**src/rtl/upsp_pkg.sv**
```systemverilog
// Shared definitions for the up-sampling frame sequencer: FSM encoding,
// CRF register addresses and frame status codes.
package upsp_pkg;

   typedef enum logic [2:0] {
      S_IDLE,
      S_RUN,
      S_CLR_STR,
      S_SET_END,
      S_WAIT_SW
   } seq_state_t;

   localparam int UPSTR_ADDR  = 0;
   localparam int UPENDR_ADDR = 1;

   localparam logic [1:0] ST_DONE = 2'd1;
   localparam logic [1:0] ST_ERR  = 2'd2;

   // Frame-end status: always "done", plus the error bit when one was seen.
   function automatic logic [1:0] end_status(input logic err);
      return ST_DONE | (err ? ST_ERR : 2'd0);
   endfunction

endpackage

```
**src/rtl/crf_wr_port.sv**
```systemverilog
// Single-entry CRF write port: latches a request and holds request, address
// and data stable while the CRF is busy; reports the accepting cycle.
module crf_wr_port
   import upsp_pkg::*;
#(
   parameter int CRF_DATA_WIDTH = 32,
   parameter int CRF_ADDR_WIDTH = 32
) (
   input  logic                      clk,
   input  logic                      rst_n,
   input  logic                      i_load,
   input  logic [CRF_ADDR_WIDTH-1:0] i_addr,
   input  logic [CRF_DATA_WIDTH-1:0] i_data,
   input  logic                      i_wbusy,
   output logic                      o_wrt,
   output logic [CRF_ADDR_WIDTH-1:0] o_waddr,
   output logic [CRF_DATA_WIDTH-1:0] o_wdata,
   output logic                      o_accept
);

   logic                      r_wrt;
   logic [CRF_ADDR_WIDTH-1:0] r_addr;
   logic [CRF_DATA_WIDTH-1:0] r_data;

   // A new request is only taken while no request is outstanding.
   always_ff @(posedge clk or negedge rst_n) begin
      if (!rst_n) begin
         r_wrt  <= 1'b0;
         r_addr <= '0;
         r_data <= '0;
      end else if (r_wrt) begin
         if (!i_wbusy) r_wrt <= 1'b0;
      end else if (i_load) begin
         r_wrt  <= 1'b1;
         r_addr <= i_addr;
         r_data <= i_data;
      end
   end

   assign o_wrt    = r_wrt;
   assign o_waddr  = r_addr;
   assign o_wdata  = r_data;
   assign o_accept = r_wrt & ~i_wbusy;

endmodule

```
**src/rtl/upsp_frame_seq.sv**
```systemverilog
// Up-sampling frame sequencer: starts a frame on a software request, counts
// source/destination lines, watches for stalls and retires the frame via CRF.
module upsp_frame_seq
   import upsp_pkg::*;
#(
   parameter int CRF_DATA_WIDTH = 32,
   parameter int CRF_ADDR_WIDTH = 32,
   parameter int SRC_IMG_HEIGHT = 1080,
   parameter int DST_IMG_HEIGHT = 2160,
   parameter int TIMEOUT_CYCLES = 2**20
) (
   input  logic                                clk,
   input  logic                                rst_n,
   input  logic                                crf_UPSTR,
   input  logic                                crf_UPENDR,
   input  logic                                crf_wbusy,
   output logic                                seq_crf_wrt,
   output logic [CRF_ADDR_WIDTH-1:0]           seq_crf_waddr,
   output logic [CRF_DATA_WIDTH-1:0]           seq_crf_wdata,
   input  logic                                s_axis_hs,
   input  logic                                s_axis_tlast,
   input  logic                                m_axis_hs,
   input  logic                                m_axis_tlast,
   output logic                                frame_start,
   output logic                                frame_active,
   output logic [$clog2(SRC_IMG_HEIGHT+1)-1:0] src_line_cnt,
   output logic [$clog2(DST_IMG_HEIGHT+1)-1:0] dst_line_cnt,
   output logic                                seq_err
);

   localparam int SW = $clog2(SRC_IMG_HEIGHT+1);
   localparam int DW = $clog2(DST_IMG_HEIGHT+1);
   localparam int TW = $clog2(TIMEOUT_CYCLES);
   localparam logic [SW-1:0] SRC_MAX = SW'(SRC_IMG_HEIGHT);
   localparam logic [DW-1:0] DST_MAX = DW'(DST_IMG_HEIGHT);
   localparam logic [TW-1:0] TO_MAX  = TW'(TIMEOUT_CYCLES-1);

   seq_state_t  r_state, w_state_nxt;
   logic [SW-1:0] r_src, w_src_nxt;
   logic [DW-1:0] r_dst, w_dst_nxt, w_dst_inc;
   logic [TW-1:0] r_timer, w_timer_nxt;
   logic          r_err, w_err_nxt;
   logic [1:0]    r_status, w_status_nxt;
   logic          r_start, w_start_nxt;
   logic          r_active;
   logic          w_load, w_wrt, w_accept;
   logic [CRF_ADDR_WIDTH-1:0] w_addr;
   logic [CRF_DATA_WIDTH-1:0] w_data;

   assign w_dst_inc = r_dst + DW'(1);

   always_ff @(posedge clk or negedge rst_n) begin
      if (!rst_n) begin
         r_state  <= S_IDLE;
         r_src    <= '0;
         r_dst    <= '0;
         r_timer  <= '0;
         r_err    <= 1'b0;
         r_status <= '0;
         r_start  <= 1'b0;
         r_active <= 1'b0;
      end else begin
         r_state  <= w_state_nxt;
         r_src    <= w_src_nxt;
         r_dst    <= w_dst_nxt;
         r_timer  <= w_timer_nxt;
         r_err    <= w_err_nxt;
         r_status <= w_status_nxt;
         r_start  <= w_start_nxt;
         r_active <= (w_state_nxt == S_RUN);
      end
   end

   always_comb begin
      w_state_nxt  = r_state;
      w_src_nxt    = r_src;
      w_dst_nxt    = r_dst;
      w_timer_nxt  = r_timer;
      w_err_nxt    = r_err;
      w_status_nxt = r_status;
      w_start_nxt  = 1'b0;
      w_load       = 1'b0;
      w_addr       = CRF_ADDR_WIDTH'(UPSTR_ADDR);
      w_data       = '0;
      case (r_state)
         S_IDLE: begin
            if (crf_UPSTR && !crf_UPENDR) begin
               w_state_nxt = S_RUN;
               w_src_nxt   = '0;
               w_dst_nxt   = '0;
               w_timer_nxt = '0;
               w_err_nxt   = 1'b0;
               w_start_nxt = 1'b1;
            end
         end
         S_RUN: begin
            // Source overrun flags an error and the count saturates.
            if (s_axis_hs && s_axis_tlast) begin
               if (r_src == SRC_MAX) w_err_nxt = 1'b1;
               else                  w_src_nxt = r_src + SW'(1);
            end
            if (m_axis_hs && m_axis_tlast) w_dst_nxt = w_dst_inc;
            if (s_axis_hs || m_axis_hs) w_timer_nxt = '0;
            else                        w_timer_nxt = r_timer + TW'(1);
            // Completion outranks timeout, which outranks a software abort.
            if (m_axis_hs && m_axis_tlast && (w_dst_inc == DST_MAX)) begin
               w_state_nxt  = S_CLR_STR;
               w_status_nxt = end_status(w_err_nxt);
            end else if (!s_axis_hs && !m_axis_hs && (r_timer == TO_MAX)) begin
               w_err_nxt    = 1'b1;
               w_state_nxt  = S_CLR_STR;
               w_status_nxt = ST_DONE | ST_ERR;
            end else if (!crf_UPSTR) begin
               w_state_nxt  = S_SET_END;
               w_status_nxt = end_status(w_err_nxt);
            end
         end
         S_CLR_STR: begin
            w_load = !w_wrt;
            if (w_accept) w_state_nxt = S_SET_END;
         end
         S_SET_END: begin
            w_load = !w_wrt;
            w_addr = CRF_ADDR_WIDTH'(UPENDR_ADDR);
            w_data = {{(CRF_DATA_WIDTH-2){1'b0}}, r_status};
            if (w_accept) w_state_nxt = S_WAIT_SW;
         end
         S_WAIT_SW: begin
            if (!crf_UPENDR) w_state_nxt = S_IDLE;
         end
         default: w_state_nxt = S_IDLE;
      endcase
   end

   crf_wr_port #(
      .CRF_DATA_WIDTH (CRF_DATA_WIDTH),
      .CRF_ADDR_WIDTH (CRF_ADDR_WIDTH)
   ) u_crf_wr_port (
      .clk      (clk),
      .rst_n    (rst_n),
      .i_load   (w_load),
      .i_addr   (w_addr),
      .i_data   (w_data),
      .i_wbusy  (crf_wbusy),
      .o_wrt    (w_wrt),
      .o_waddr  (seq_crf_waddr),
      .o_wdata  (seq_crf_wdata),
      .o_accept (w_accept)
   );

   assign seq_crf_wrt  = w_wrt;
   assign frame_start  = r_start;
   assign frame_active = r_active;
   assign src_line_cnt = r_src;
   assign dst_line_cnt = r_dst;
   assign seq_err      = r_err;

endmodule
```
**config.mk**
```make
export PLATFORM = asap7
export DESIGN_NAME = upsp_frame_seq
export DESIGN_NICKNAME = d
export VERILOG_FILES = /design/src/rtl/upsp_pkg.sv /design/src/rtl/crf_wr_port.sv /design/src/rtl/upsp_frame_seq.sv
export SDC_FILE = /design/constraint.sdc
export NUM_CORES = 1
export LEC_CHECK = 0
export CORE_MARGIN = 2.5
export CORE_UTILIZATION = 65
export CORNER = BC
export CTS_CLUSTER_SIZE = 25
export DETAILED_ROUTE_END_ITERATION = 6
export DONT_BUFFER_PORTS = 1
export GPL_TIMING_DRIVEN = 0
export HOLD_SLACK_MARGIN = 5.0
export PLACE_DENSITY = 0.84
export SYNTH_ARGS = -nofsm -noshare
export SYNTH_HDL_FRONTEND = slang
export SYNTH_HIERARCHICAL = 1
export SYNTH_MINIMUM_KEEP_SIZE = 0
export SYNTH_SLANG_ARGS = --single-unit
```
**constraint.sdc**
```tcl
# times in ps, capacitances in fF
create_clock -name clk -period 315 [get_ports clk]
set_clock_uncertainty 5 [all_clocks]
set_input_delay 31.5 -clock clk [delete_from_list [all_inputs] [get_ports clk]]
set_output_delay 31.5 -clock clk [all_outputs]
set_load 5 [all_outputs]
```
**asap7_excerpts/config.mk**
```make
# Some lines of asap7/config.mk
# The design's config.mk overrides what is set with ?=.
export DONT_USE_CELLS          = *x1p*_ASAP7* *xp*_ASAP7*
export DONT_USE_CELLS          += SDF* ICG*
export IO_PLACER_H             ?= M4
export IO_PLACER_V             ?= M5
export PLACE_DENSITY ?= 0.60
export MIN_ROUTING_LAYER       ?= M2
export MIN_CLK_ROUTING_LAYER   ?= M4
export MAX_ROUTING_LAYER       ?= M7
```
**asap7_excerpts/tech.lef**
```lef
# Some lines of asap7/lef/asap7_tech_1x_201209.lef
LAYER M2
  TYPE ROUTING ;
  DIRECTION HORIZONTAL ;
  WIDTH 0.018 ;
  PITCH 0.045 0.036 ;
END M2
LAYER M3
  TYPE ROUTING ;
  DIRECTION VERTICAL ;
  PITCH 0.036 ;
  WIDTH 0.018 ;
END M3
LAYER M4
  TYPE ROUTING ;
  DIRECTION HORIZONTAL ;
  PITCH 0.048 ;
  WIDTH 0.024 ;
END M4
LAYER M5
  TYPE ROUTING ;
  DIRECTION VERTICAL ;
  PITCH 0.048 ;
  WIDTH 0.024 ;
END M5
LAYER M6
  TYPE ROUTING ;
  DIRECTION HORIZONTAL ;
  PITCH 0.064 ;
  WIDTH 0.032 ;
END M6
LAYER M7
  TYPE ROUTING ;
  DIRECTION VERTICAL ;
  PITCH 0.064 ;
  WIDTH 0.032 ;
  TYPE ROUTING ;
  DIRECTION VERTICAL ;
END M7
# Some lines of asap7/lef/asap7sc7p5t_28_R_1x_220121a.lef
SITE asap7sc7p5t
  CLASS CORE ;
  SIZE 0.054 BY 0.270 ;
END asap7sc7p5t
```
**asap7_excerpts/setRC.tcl**
```tcl
# Some lines of asap7/setRC.tcl
# Resistance in kohm and capacitance in fF, per um of wire. Final timing uses extracted values instead.
set_layer_rc -layer M2 -resistance 4.62311E-02 -capacitance 1.84542E-01
set_layer_rc -layer M3 -resistance 3.63251E-02 -capacitance 1.53955E-01
set_layer_rc -layer M4 -resistance 2.03083E-02 -capacitance 1.89434E-01
set_layer_rc -layer M5 -resistance 1.93005E-02 -capacitance 1.71593E-01
set_layer_rc -layer M6 -resistance 1.18619E-02 -capacitance 1.76146E-01
set_layer_rc -layer M7 -resistance 1.25311E-02 -capacitance 1.47030E-01
set_wire_rc -signal -resistance 3.23151E-02 -capacitance 1.73323E-01
set_wire_rc -clock -resistance 5.13971E-02 -capacitance 1.44549E-01
```
**asap7_excerpts/cells.lib**
```liberty
/* Excerpt of the cell library that the flow read, with its values unchanged. Cells: for some kinds
   of gate, the type with the most instances after synthesis (run 1). It also covers part of the
   worst setup path after synthesis (run 1). Some of that path's arcs have their delay table, with
   only the index points near the path's slews and loads. All files have the units and conditions of
   the first. Other cells, attributes and tables are omitted. */
/* asap7/lib/NLDM/asap7sc7p5t_INVBUF_RVT_FF_nldm_220122.lib.gz */
library (asap7sc7p5t_INVBUF_RVT_FF_nldm_211120) {
  delay_model : table_lookup;
  capacitive_load_unit (1,ff);
  leakage_power_unit : "1pW";
  time_unit : "1ps";
  voltage_unit : "1V";
  nom_temperature : 0;
  nom_voltage : 0.77;
  operating_conditions (PVT_0P77V_0C) {
    process : 1;
    temperature : 0;
    voltage : 0.77;
  }
  lu_table_template (delay_template_7x7_x1) {
    variable_1 : input_net_transition;
    variable_2 : total_output_net_capacitance;
  }
  cell (BUFx6f_ASAP7_75t_R) {
    area : 0.1458;
    pin (Y) {
      direction : output;
      function : "A";
      timing () {
        related_pin : "A";
        timing_sense : positive_unate;
        timing_type : combinational;
        cell_fall (delay_template_7x7_x1) {
          index_1 ("20, 40");
          index_2 ("5.76, 11.52, 23.04");
          values ( \
            "18.0847, 20.795, 25.6444", \
            "22.59, 25.426, 30.38" \
          );
        }
      }
    }
    pin (A) {
      direction : input;
      capacitance : 1.33316;
      rise_capacitance : 1.33316;
      fall_capacitance : 1.32962;
    }
  }
  cell (INVx1_ASAP7_75t_R) {
    area : 0.04374;
    leakage_power () {
      value : 32.6162;
    }
    pin (Y) {
      direction : output;
      function : "!A";
    }
    pin (A) {
      direction : input;
      capacitance : 0.683716;
      rise_capacitance : 0.683678;
      fall_capacitance : 0.683716;
    }
  }
}
/* asap7/lib/NLDM/asap7sc7p5t_OA_RVT_FF_nldm_211120.lib.gz */
library (asap7sc7p5t_OA_RVT_FF_nldm_211120) {
  lu_table_template (delay_template_7x7_x1) {
    variable_1 : input_net_transition;
    variable_2 : total_output_net_capacitance;
  }
  cell (OAI21x1_ASAP7_75t_R) {
    area : 0.11664;
    pin (Y) {
      direction : output;
      function : "(!A1 * !A2) + (!B)";
      timing () {
        related_pin : "A2";
        timing_sense : negative_unate;
        timing_type : combinational;
        cell_rise (delay_template_7x7_x1) {
          index_1 ("10, 20, 40");
          index_2 ("0.72, 1.44");
          values ( \
            "8.79694, 10.7015", \
            "10.6223, 12.7978", \
            "13.2696, 15.9262" \
          );
        }
      }
    }
    pin (A1) {
      direction : input;
      capacitance : 1.23921;
      rise_capacitance : 1.23921;
      fall_capacitance : 1.22492;
    }
    pin (A2) {
      direction : input;
      capacitance : 1.07892;
      rise_capacitance : 1.07761;
      fall_capacitance : 1.07892;
    }
    pin (B) {
      direction : input;
      capacitance : 1.37889;
      rise_capacitance : 1.37827;
      fall_capacitance : 1.37889;
    }
  }
}
/* asap7/lib/NLDM/asap7sc7p5t_SIMPLE_RVT_FF_nldm_211120.lib.gz */
library (asap7sc7p5t_SIMPLE_RVT_FF_nldm_250407) {
  lu_table_template (delay_template_7x7) {
    variable_1 : input_net_transition;
    variable_2 : total_output_net_capacitance;
  }
  cell (AND2x4_ASAP7_75t_R) {
    area : 0.1458;
    pin (Y) {
      direction : output;
      function : "(A * B)";
      timing () {
        related_pin : "B";
        timing_sense : positive_unate;
        timing_type : combinational;
        cell_rise (delay_template_7x7) {
          index_1 ("10, 20, 40");
          index_2 ("2.88, 5.76, 11.52");
          values ( \
            "15.5063, 17.9984, 22.314", \
            "18.0845, 20.5913, 24.9055", \
            "21.4356, 23.9774, 28.3677" \
          );
        }
      }
    }
    pin (A) {
      direction : input;
      capacitance : 1.12829;
      rise_capacitance : 1.12829;
      fall_capacitance : 1.10568;
    }
    pin (B) {
      direction : input;
      capacitance : 1.0873;
      rise_capacitance : 1.08537;
      fall_capacitance : 1.0873;
    }
  }
  cell (AND3x1_ASAP7_75t_R) {
    area : 0.08748;
    cell_leakage_power : 64.4823;
    leakage_power () {
      value : 64.4823;
    }
    pin (Y) {
      direction : output;
      function : "(A * B * C)";
    }
    pin (A) {
      direction : input;
      capacitance : 0.653322;
      rise_capacitance : 0.652422;
      fall_capacitance : 0.653322;
    }
    pin (B) {
      direction : input;
      capacitance : 0.612447;
      rise_capacitance : 0.612447;
      fall_capacitance : 0.601276;
    }
    pin (C) {
      direction : input;
      capacitance : 0.645417;
      rise_capacitance : 0.645417;
      fall_capacitance : 0.633478;
    }
  }
  cell (OR4x1_ASAP7_75t_R) {
    area : 0.10206;
    pin (Y) {
      direction : output;
      function : "(A) + (B) + (C) + (D)";
      timing () {
        related_pin : "C";
        timing_sense : positive_unate;
        timing_type : combinational;
        cell_fall (delay_template_7x7) {
          index_1 ("10, 20");
          index_2 ("1.44, 2.88");
          values ( \
            "28.7735, 33.4832", \
            "30.5369, 35.2469" \
          );
        }
      }
    }
    pin (A) {
      direction : input;
      capacitance : 0.65693;
      rise_capacitance : 0.65693;
      fall_capacitance : 0.65538;
    }
    pin (B) {
      direction : input;
      capacitance : 0.613645;
      rise_capacitance : 0.602144;
      fall_capacitance : 0.613645;
    }
    pin (C) {
      direction : input;
      capacitance : 0.612334;
      rise_capacitance : 0.599666;
      fall_capacitance : 0.612334;
    }
    pin (D) {
      direction : input;
      capacitance : 0.630443;
      rise_capacitance : 0.61667;
      fall_capacitance : 0.630443;
    }
  }
  cell (OR4x2_ASAP7_75t_R) {
    area : 0.11664;
    pin (Y) {
      direction : output;
      function : "(A) + (B) + (C) + (D)";
      timing () {
        related_pin : "A";
        timing_sense : positive_unate;
        timing_type : combinational;
        cell_fall (delay_template_7x7) {
          index_1 ("10, 20, 40");
          index_2 ("1.44, 2.88, 5.76");
          values ( \
            "28.9466, 32.2239, 37.4677", \
            "31.5545, 34.8224, 40.0703", \
            "37.1811, 40.4556, 45.665" \
          );
        }
      }
    }
    pin (A) {
      direction : input;
      capacitance : 0.656953;
      rise_capacitance : 0.656953;
      fall_capacitance : 0.655805;
    }
    pin (B) {
      direction : input;
      capacitance : 0.61397;
      rise_capacitance : 0.602273;
      fall_capacitance : 0.61397;
    }
    pin (C) {
      direction : input;
      capacitance : 0.611683;
      rise_capacitance : 0.599487;
      fall_capacitance : 0.611683;
    }
    pin (D) {
      direction : input;
      capacitance : 0.629715;
      rise_capacitance : 0.616013;
      fall_capacitance : 0.629715;
    }
  }
  cell (OR5x1_ASAP7_75t_R) {
    area : 0.11664;
    pin (Y) {
      direction : output;
      function : "(A) + (B) + (C) + (D) + (E)";
      timing () {
        related_pin : "E";
        timing_sense : positive_unate;
        timing_type : combinational;
        cell_fall (delay_template_7x7) {
          index_1 ("20, 40");
          index_2 ("2.88, 5.76");
          values ( \
            "42.1233, 50.6051", \
            "44.5211, 53.0345" \
          );
        }
      }
    }
    pin (A) {
      direction : input;
      capacitance : 0.56734;
      rise_capacitance : 0.56734;
      fall_capacitance : 0.565436;
    }
    pin (B) {
      direction : input;
      capacitance : 0.522478;
      rise_capacitance : 0.511084;
      fall_capacitance : 0.522478;
    }
    pin (C) {
      direction : input;
      capacitance : 0.520474;
      rise_capacitance : 0.508527;
      fall_capacitance : 0.520474;
    }
    pin (D) {
      direction : input;
      capacitance : 0.52088;
      rise_capacitance : 0.508005;
      fall_capacitance : 0.52088;
    }
    pin (E) {
      direction : input;
      capacitance : 0.561649;
      rise_capacitance : 0.547954;
      fall_capacitance : 0.561649;
    }
  }
}
/* asap7/lib/NLDM/asap7sc7p5t_SEQ_RVT_FF_nldm_220123.lib */
library (asap7sc7p5t_SEQ_RVT_FF_nldm_220123) {
  lu_table_template (delay_template_7x7) {
    variable_1 : input_net_transition;
    variable_2 : total_output_net_capacitance;
  }
  cell (DFFASRHQNx1_ASAP7_75t_R) {
    area : 0.37908;
    leakage_power () {
      value : 190.671;
    }
    pin (QN) {
      direction : output;
      function : "IQN";
      timing () {
        related_pin : "CLK";
        timing_sense : non_unate;
        timing_type : rising_edge;
        cell_fall (delay_template_7x7) {
          index_1 ("5, 10, 20");
          index_2 ("2.88, 5.76, 11.52");
          values ( \
            "46.7566, 56.3899, 71.9257", \
            "48.2945, 57.9249, 73.4601", \
            "51.0991, 60.73, 76.2625" \
          );
        }
      }
    }
    pin (CLK) {
      direction : input;
      capacitance : 0.503152;
      rise_capacitance : 0.503152;
      fall_capacitance : 0.502958;
    }
    pin (D) {
      direction : input;
      capacitance : 0.623429;
      rise_capacitance : 0.623429;
      fall_capacitance : 0.620511;
    }
    pin (RESETN) {
      direction : input;
      capacitance : 0.802909;
      rise_capacitance : 0.802909;
      fall_capacitance : 0.800303;
    }
    pin (SETN) {
      direction : input;
      capacitance : 1.16446;
      rise_capacitance : 1.16211;
      fall_capacitance : 1.16446;
    }
    ff (IQN,IQNN) {
      clear : "!SETN";
      clocked_on : "CLK";
      next_state : "!D";
      preset : "!RESETN";
    }
  }
}
```
After elaboration in Yosys (flattened, before gate mapping)
Cells that the tools add are included.
W data, S select, Z words.
{ "word_totals": {"register_bits": 116, "elab_cells": 86, "out_inout_bits": 91} }
{ "classes": {"n_addsub": 3, "reduce_logical": 19, "bitwise_logic": 3, "n_eq_ne": 13, "mux": 37} }
{ "op_table": {"columns": ["op", "n"], "rows": [
  ["$mux W20", 2],
  ["$pmux W20 S2", 1],
  ["$mux W11", 3],
  ["$mux W12", 2],
  ["$pmux W12 S2", 1],
  ["$pmux W11 S2", 1],
  ["$mux W3", 7],
  ["$add A20 B1 Y20 const B", 1],
  ["$eq A20 B20 Y1 const B", 1],
  ["$pmux W3 S5", 1],
  ["$mux W1", 13],
  ["$add A12 B1 Y12 const B", 1],
  ["$eq A12 B12 Y1 const B", 1],
  ["$add A11 B1 Y11 const B", 1],
  ["$eq A11 B11 Y1 const B", 1],
  ["$mux W2", 5],
  ["$ne A2 B2 Y1 const B", 4],
  ["$eq A3 B1 Y1 const B", 2],
  ["$eq A3 B2 Y1 const B", 2],
  ["$logic_and A1 B1 Y1", 6],
  ["$reduce_and A2 Y1", 3],
  ["$logic_not A1 Y1", 4],
  ["$reduce_and A4 Y1", 1],
  ["$eq A3 B3 Y1 const B", 1],
  ["9 further kinds", 10]
]} }

Depth between registers and ports, before layout
Gate-level depths: netlist (run 1).
{ "logic_depth": {"ltp_word": 8, "ltp_mapped": 8, "depth_no_buf": 6} }

By module
The synthesis (run 1) kept the hierarchy.
{ "modules_own_cells": {"columns": ["mod", "area_per_inst_um2", "cells_each", "n_inst"], "rows": [
  ["upsp_frame_seq", 43.128, 308, 1],
  ["crf_wr_port", 42.399, 284, 1]
]} }

Worst setup path before layout (run 1)
Ideal clock, no wire load.
{ "synth_path": {"path_type": "register to register", "startpoint": "register r_timer[0]", "endpoint": "register r_timer[13]", "stages_incl_launch_ff": 7, "path_slack_ps": 77.6, "t_arrival_ps": 217.9, "required_time_ps": 295.5, "cell_sequence": "DFFASRHQNx1 -> OR4x2 -> OR5x1 -> BUFx6f -> OR4x1 -> OAI21x1 -> AND2x4"} }
{ "synth_via": {"elab_chain_cells": 3} }
{ "synth_lines": {"columns": ["item", "line", "source"], "rows": [
  ["start, declared", "upsp_frame_seq.sv:41", "logic [TW-1:0] r_timer, w_timer_nxt;"],
  ["start signal, assigned", "upsp_frame_seq.sv:66", "r_timer <= w_timer_nxt;"],
  ["$add A20 B1 Y20", "upsp_frame_seq.sv:104", "else w_timer_nxt = r_timer + TW'(1);"],
  ["$mux W20", "upsp_frame_seq.sv:103", "if (s_axis_hs || m_axis_hs) w_timer_nxt = '0;"],
  ["$pmux W20 S2", "upsp_frame_seq.sv:85", "case (r_state)"]
]} }
No other way between the ends.
A chain may end at the register's enable or synchronous reset.

Final worst setup path (run 1)
{ "layout_path": {"startpoint": "register r_timer[0]", "endpoint": "register r_status[1]"} }
{ "layout_via": {"elab_chain_cells": 4, "elab_cells_between_ends": 6} }
{ "layout_lines": {"columns": ["item", "line", "source"], "rows": [
  ["$eq A20 B20 Y1 *", "upsp_frame_seq.sv:109", "end else if (!s_axis_hs && !m_axis_hs && (r_timer == TO_MAX)) begin"],
  ["$logic_and A1 B1 Y1 *", "upsp_frame_seq.sv:109", null],
  ["$ne A3 B1 Y1 (no source line) or $mux W2 (tied branches)", null, null],
  ["$reduce_and A2 Y1 (no source line) or $mux W2 (tied branches)", null, null],
  ["end signal, assigned", "upsp_frame_seq.sv:68", "r_status <= w_status_nxt;"],
  ["end, declared", "upsp_frame_seq.sv:43", "logic [1:0] r_status, w_status_nxt;"]
]} }
Every way passes the cells marked *; elsewhere a longest branch is shown, timed or not.

Use of the excerpt's cells after synthesis (run 1)
{ "synth_cells_by_type": {"columns": ["lib_cell", "n", "area_um2"], "rows": [
  ["DFFASRHQNx1", 116, 43.973],
  ["INVx1", 103, 4.505],
  ["AND3x1", 70, 6.124],
  ["OAI21x1", 28, 3.266],
  ["OR4x1", 18, 1.837],
  ["OR5x1", 4, 0.467],
  ["BUFx6f", 2, 0.292],
  ["AND2x4", 1, 0.146],
  ["OR4x2", 1, 0.117],
  ["other types (28)", 249, 24.801],
  ["all cells", 592, 85.526]
]} }

Slew, load and delay along the worst setup path after synthesis (run 1)
Ideal clock, no wire load.
{ "synth_path_start": {"path_type": "register to register", "launch_clk_at_ps": 0.0} }
{ "synth_path_arcs": {"columns": ["lib_cell", "arc", "edge_in_out", "in_slew_ps", "load_cap_fF", "cell_delay_ps", "out_arrival_ps"], "rows": [
  ["DFFASRHQNx1", "CLK->QN", "rise->fall", 0.0, 5.00, 52.3, 52.3],
  ["OR4x2", "A->Y", "fall->fall", 36.9, 4.74, 42.9, 95.2],
  ["OR5x1", "E->Y", "fall->fall", 20.9, 3.69, 44.6, 139.9],
  ["BUFx6f", "A->Y", "fall->fall", 26.7, 8.24, 20.8, 160.6],
  ["OR4x1", "C->Y", "fall->fall", 11.0, 2.17, 31.3, 192.0],
  ["OAI21x1", "A2->Y", "fall->rise", 17.5, 1.09, 11.2, 203.2],
  ["AND2x4", "B->Y", "rise->rise", 14.4, 0.62, 14.7, 217.9]
]} }
{ "synth_capture": {"t_arrival_ps": 217.9, "required_time_ps": 295.5, "path_slack_ps": 77.6} }

==> results.sh, run 1 <==
export IMPL_ys_seq_area_frac=0.514
export IMPL_finalSetupTns_ps=0
export IMPL_critPathRequiredTime_ps=356
export IMPL_worst_pin_slew_ps=252
export IMPL_antenna_cells=0
export IMPL_vias_per_cell=6.60
export IMPL_synth_ff_type="DFFASRHQNx1"
export IMPL_max_freq_mhz=3810
export IMPL_gp_congestion=0.566
export IMPL_ys_warn_count=33
export IMPL_crit_type="reg -> reg"
export IMPL_synth_top_area_frac=0.514
export IMPL_route_vias_total=5950
export IMPL_finalCritPeriodShare=0.832
export IMPL_clkTransAtPathRegs_ps=10
export IMPL_cp_cell_sequence="OR4x2 -> OR5x1 -> OR3x1 -> OA211x2 -> AOI22x1 -> BUFx2"
export IMPL_grt_setup_unrepaired="false"
export IMPL_drtIter0Drc=214
export IMPL_peakVddDrop_mv=11.2
export IMPL_finalCriticalPeriod_ps=262
export IMPL_cp_end_kind="flip-flop"
export IMPL_ys_top_cells_by_area="DFFASRHQNx1, AND3x1, INVx1, AO21x1, AO21x2"
export IMPL_root_buffer="BUFx4"
export IMPL_crit_path_max_fanout=6
export IMPL_antenna_left=0
export IMPL_leakage_nw=47.4
export IMPL_min_path_type="in -> reg"
export IMPL_drt_total_wl_mm=1.72
export IMPL_fillers=562
export IMPL_fin_nets=817
export IMPL_fin_area_um2=103
export IMPL_slowest_delay_ps=57
export IMPL_arrival_ps=303
export IMPL_die_area_um2=271
export IMPL_fin_util=0.814
export IMPL_ys_seq_elements=116
export IMPL_grt_pass1_wl_mm=2.70
export IMPL_drive_above_1_share=0.226
export IMPL_grt_total_usage=0.0775
export IMPL_fp_dieH_um=16.5
export IMPL_drt_m2_wl_um=558
export IMPL_synthArstFlopShare=1.00
export IMPL_grt_pass1_vias=5316
export IMPL_synth_top_area_cell="DFFASRHQNx1"
export IMPL_wire_per_inst_um=1.91
export IMPL_rows=41
export IMPL_worst_path_max_delay_cell="DFFASRHQNx1"
export IMPL_area_growth_pct=20.1
export IMPL_grt_max_degree=76
export IMPL_place_ws_ps=67.1
export IMPL_yosysUniqueCellTypes=37
export IMPL_clockBufferDepth=2
export IMPL_clock_latency_ps=61
export IMPL_dr_wl_m4_um=226
export IMPL_portBuffers=0
export IMPL_relSlewSlack=0.212
export IMPL_crit_path_start_kind="flip-flop"
export IMPL_maxSlewViolCount=0
export IMPL_clkSinkCount=116
export IMPL_initial_utilization=0.678
export IMPL_grt_overflow_total=0
export IMPL_dp_hpwl_mm=1.26
export IMPL_top_level_ports=100
export IMPL_synth_area_um2=85.5
export IMPL_setup_ws_ps=52.8
export IMPL_hold_violations=0
export IMPL_cts_tree="done"
export IMPL_cts_buffers=17
export IMPL_htreeDepth=4
export IMPL_avgSynthCellArea_um2=0.144
export IMPL_maxCapViolations=0
export IMPL_post_cts_setup_buffers=0
export IMPL_setup_viol=0
export IMPL_postSynthCellCount=592
export IMPL_drc_errors=0
export IMPL_cellPowerDensity_mw_per_mm2=28400
export IMPL_dr_wl_m3_um=877
export IMPL_placed_cell_area_um2=95.5
export IMPL_drt_pass1_iterations=4
export IMPL_coreArea_um2=126
export IMPL_die_w_um=16.5
export IMPL_status="finished clean"
-- Yosys cell counts (2+ instances only) --
library cell	count
BUFx6f	2
AND3x1	70
NOR2x1	12
AOI211x1	3
OR2x2	10
OAI21x1	28
BUFx2	21
AO21x1	50
AOI21x1	6
AO21x2	41
XNOR2x2	5
BUFx12f	5
BUFx3	5
TIEHIx1	2
AND2x2	11
OA211x2	6
NOR3x1	2
OA21x2	18
OR4x1	18
NAND2x1	16
INVx1	103
OAI22x1	2
AND4x1	3
OR3x1	22
OR5x1	4
DFFASRHQNx1	116
-- where the power goes --
part	internal, mW	switching [mW]
registers	0.762	0.104
logic	0.517	0.857
clock network	0.458	0.215
-- routing by layer --
layer	track usage	share of wire
M7	0	0
M6	0	0
M5	0.0207	0.033
M4	0.0353	0.13
M3	0.162	0.51
M2	0.160	0.32
-- kinds of logic after synthesis --
kind of cell    share of synthesized area
simple gates                        0.185
compound gates                      0.193
buf+inv                            0.0972
flops                               0.514
xor+xnor                          0.00938
other cells                       0.00153
-- per-stage QoR --
| stage | hold WS (ps) | power (mW) | std cells |
|---|---|---|---|
| after CTS | 5.41 | 2.92 | 902 |
| after detailed placement | 17.4 | 2.22 | 848 |
| final | 6.07 | 2.91 | 902 |
| after global routing | 5.03 | 3.01 | 902 |
| after floorplan | 9.60 | 2.09 | 766 |
| after global placement | 17.4 | 2.20 | 848 |
-- registers in the layout, indices dropped and copies added (netlist names) --
| register | flops |
|---|---|
| frame_start | 1 |
| u_crf_wr_port/o_waddr | 32 |
| frame_active | 1 |
| r_timer | 20 |
| r_status | 2 |
| r_state | 3 |
| dst_line_cnt | 12 |
| u_crf_wr_port/o_wrt | 1 |
| src_line_cnt | 11 |
| u_crf_wr_port/o_wdata | 32 |
| seq_err | 1 |
-- critical path: cells and delay by family (launching register included) --
family / cells / cell delay (ps)
buffers and inverters: 1 / 15
AO/OA/AOI/OAI: 2 / 45
flip-flops: 1 / 57
AND/OR/NAND/NOR: 3 / 123
-- cell type report --
class | instances | area (µm²) | share of cell area
flip-flops and latches | 116 | 44.0 | 0.428
multi-input cells | 335 | 33.1 | 0.322
tie cells | 177 | 7.74 | 0.0754
clock buffers | 30 | 5.35 | 0.0521
inverters | 103 | 4.51 | 0.0439
plain buffers | 35 | 3.81 | 0.0370
well taps | 82 | 2.39 | 0.0233
repair buffers | 23 | 1.78 | 0.0173
clock inverters | 1 | 0.0729 | 0.000710
-- path summary, 6_finish.rpt --
check	start	endpoint	slack, ps	cells past startpoint
max in group asynchronous	rst_n	r_timer[7]	167	5
min in group asynchronous	rst_n	u_crf_wr_port/o_waddr[7]	9	4
worst min register to register	r_timer[15]	r_timer[15]	35	1
worst max-delay path	r_timer[0]	r_status[1]	53	6
worst max register to register	r_timer[0]	r_status[1]	53	6
worst min-delay path	crf_UPSTR	r_status[0]	6	4
-- timing repair --
action,4_1_cts,5_1_grt
setup endpoints to repair,0,0
hold buffers,23,0
hold endpoints to repair,130,0
-- cells in the final DEF (no fill, tap or decap), types with 5 or more instances in the layout --
cell and n:
DFFASRHQNx1 116, TIEHIx1 116, INVx1 103, AND3x1 70, TIELOx1 61, AO21x1 50, BUFx2 47, AO21x2 41
OAI21x1 28, OR3x1 22, OR4x1 18, OA21x2 18, NAND2x1 16, BUFx10 16, NOR2x1 12, AND2x2 11
OR2x2 10, BUFx8 8, OA211x2 6, AOI21x1 6, XNOR2x2 5, BUFx12f 5, BUFx3 5
Power figures use the tool's default switching activity.
==> inputs of run 2 (changes only) <==
--- a/config.mk
+++ b/config.mk
@@ -6,14 +6,14 @@
 export NUM_CORES = 1
 export LEC_CHECK = 0
 export CORE_MARGIN = 2.5
-export CORE_UTILIZATION = 65
+export CORE_UTILIZATION = 58
 export CORNER = BC
 export CTS_CLUSTER_SIZE = 25
 export DETAILED_ROUTE_END_ITERATION = 6
 export DONT_BUFFER_PORTS = 1
 export GPL_TIMING_DRIVEN = 0
 export HOLD_SLACK_MARGIN = 5.0
-export PLACE_DENSITY = 0.84
+export PLACE_DENSITY = 0.79
 export SYNTH_ARGS = -nofsm -noshare
 export SYNTH_HDL_FRONTEND = slang
 export SYNTH_HIERARCHICAL = 1
==> constraint.sdc (replaced) <==
# times in ps, capacitances in fF
create_clock -name clk -period 240 [get_ports clk]
set_clock_uncertainty 5 [all_clocks]
set_input_delay 24 -clock clk [delete_from_list [all_inputs] [get_ports clk]]
set_output_delay 24 -clock clk [all_outputs]
set_load 5 [all_outputs]
==> run 2 against run 1 <==
  * Hold slack improved by 1.2 ps
  * Register-to-register slack got worse by 49 ps
  * Utilization decreased by 9.9 points
  * Worst setup slack got worse by 49 ps
  * Via count decreased by 0.96%
  * Largest cell class unchanged
  * Highest routed layer unchanged
==> results.sh, run 2 (synthesized netlist as in run 1, its figures left out) <==
export IMPL_status="finished clean"
export IMPL_grt_max_degree=117
export IMPL_use_m4=0.0393
export IMPL_fillers=718
export IMPL_finalCritPeriodShare=0.983
export IMPL_setup_viol=0
export IMPL_use_m2=0.139
export IMPL_cts_tree="done"
export IMPL_regArea_um2=44.0
export IMPL_drt_m2_wl_um=567
export IMPL_fin_util=0.716
export IMPL_crit_type="reg -> reg"
export IMPL_initial_utilization=0.595
export IMPL_hold_violations=0
export IMPL_mostFrequentLayoutCells="DFFASRHQNx1, TIEHIx1, INVx1"
export IMPL_peakVddDrop_mv=8.82
export IMPL_cp_end_kind="flip-flop"
export IMPL_maxCapViolations=0
export IMPL_max_freq_mhz=4240
export IMPL_worst_pin_slew_ps=159
export IMPL_clkSinkCount=116
export IMPL_grt_setup_unrepaired="false"
export IMPL_dp_hpwl_mm=1.29
export IMPL_clkTransAtPathRegs_ps=10
export IMPL_grt_total_usage=0.0718
export IMPL_cts_buffers=17
export IMPL_dp_cells=854
export IMPL_portBuffers=0
export IMPL_place_ws_ps=-7.69
export IMPL_grt_pass1_vias=5475
export IMPL_vias_per_cell=6.47
export IMPL_dr_wl_m4_um=230
export IMPL_area_growth_pct=20.3
export IMPL_regToRegSetupSlack_ps=4
export IMPL_setup_ws_ps=4.13
export IMPL_clock_latency_ps=61
export IMPL_antenna_left=0
export IMPL_clockBufferDepth=2
export IMPL_cellPowerDensity_mw_per_mm2=36600
export IMPL_antenna_cells=0
export IMPL_coreArea_um2=144
export IMPL_root_buffer="BUFx4"
export IMPL_die_w_um=17.1
export IMPL_min_path_type="in -> reg"
export IMPL_route_vias_total=5893
export IMPL_drt_pass1_iterations=4
export IMPL_wire_per_inst_um=1.91
export IMPL_gp_congestion=0.558
export IMPL_fp_dieH_um=17.1
export IMPL_grt_use_m3=0.154
export IMPL_crit_path_start_kind="flip-flop"
export IMPL_leakage_nw=47.6
export IMPL_arrival_ps=276
export IMPL_drtIter0Drc=174
export IMPL_die_area_um2=294
export IMPL_rows=44
export IMPL_top_usage_layer="M3"
export IMPL_grt_overflow_total=0
export IMPL_drive_above_1_share=0.231
export IMPL_crit_path_max_fanout=10
export IMPL_drt_total_wl_mm=1.74
export IMPL_grt_pass1_wl_mm=2.77
export IMPL_finalCriticalPeriod_ps=236
export IMPL_critPathRequiredTime_ps=281
export IMPL_maxSlewViolCount=0
export IMPL_relSlewSlack=0.503
export IMPL_instances_no_fill=911
export IMPL_fin_nets=820
export IMPL_htreeDepth=4
export IMPL_top_level_ports=100
export IMPL_dr_wl_m3_um=904
export IMPL_multiInputGateArea_um2=33.2
export IMPL_drc_errors=0
## run 2: changes by cell type in the layout (fill, tap and decap cells not counted), sizes merged
cell / previous run / this run
BUF: 88 / 85
INV: 104 / 110
## run 2: critical path, cell delays in order (launching register included)
cell,delay (ps)
DFFASRHQNx1,49
OR4x2,43
OR5x1,41
BUFx6f,22
OR4x1,32
OAI21x1,12
AND2x4,15
## run 2: power breakdown
part | switching (mW) | internal, mW | total, mW
registers | 0.133 | 0.999 | 1.13
logic | 1.13 | 0.682 | 1.81
clock network | 0.308 | 0.516 | 0.824
total | 1.57 | 2.20 | 3.76
## run 2: repair_timing
item,4_1_cts,5_1_grt
endpoints found under the hold margin,136,0
endpoints found under the setup margin,7,47
pin swaps,1,1
hold buffers,23,0
gates cloned,0,0
setup buffers,3,0
## run 2: final cells by class
cell class	instances	area share
Buffer	35	0.0370
Timing Repair Buffer	26	0.0208
Clock inverter	7	0.00539
Tie cell	177	0.0753
Sequential cell	116	0.427
Clock buffer	24	0.0428
Multi-Input combinational cell	335	0.322
Inverter	103	0.0439
Tap cell	88	0.0249
## run 2: path summary, 6_finish.rpt
path / start / to / cells after the start
worst max-delay path: r_timer[3] / r_timer[13] / 6
max in group asynchronous: rst_n / r_timer[8] / 4
worst max register to register: r_timer[3] / r_timer[13] / 6
worst min register to register: r_timer[15] / r_timer[15] / 1
min in group asynchronous: rst_n / u_crf_wr_port/o_wdata[18] / 4
worst min-delay path: s_axis_tlast / seq_err / 5
## run 2: per-layer routing
metal,vias to the layer above,share of wire
M7,-,0
M6,0,0
M5,0,0.020
M4,77,0.13
M3,362,0.52
M2,3219,0.33
M1,2235,-
## run 2: stage by stage
| step | setup TNS [ps] | hold WS [ps] | power [mW] | area [µm²] |
|---|---|---|---|---|
| 6_report | 0 | 7.29 | 3.76 | 103 |
| 5_1_grt | 0 | 6.00 | 3.89 | 103 |
| 4_1_cts | 0 | 6.09 | 3.78 | 103 |
| 3_5_place_dp | -21.4 | 9.97 | 2.92 | 95.7 |
| 3_3_place_gp | -11.3 | 9.96 | 2.89 | 95.7 |
| 2_1_floorplan | 0 | 2.10 | 2.75 | 93.1 |
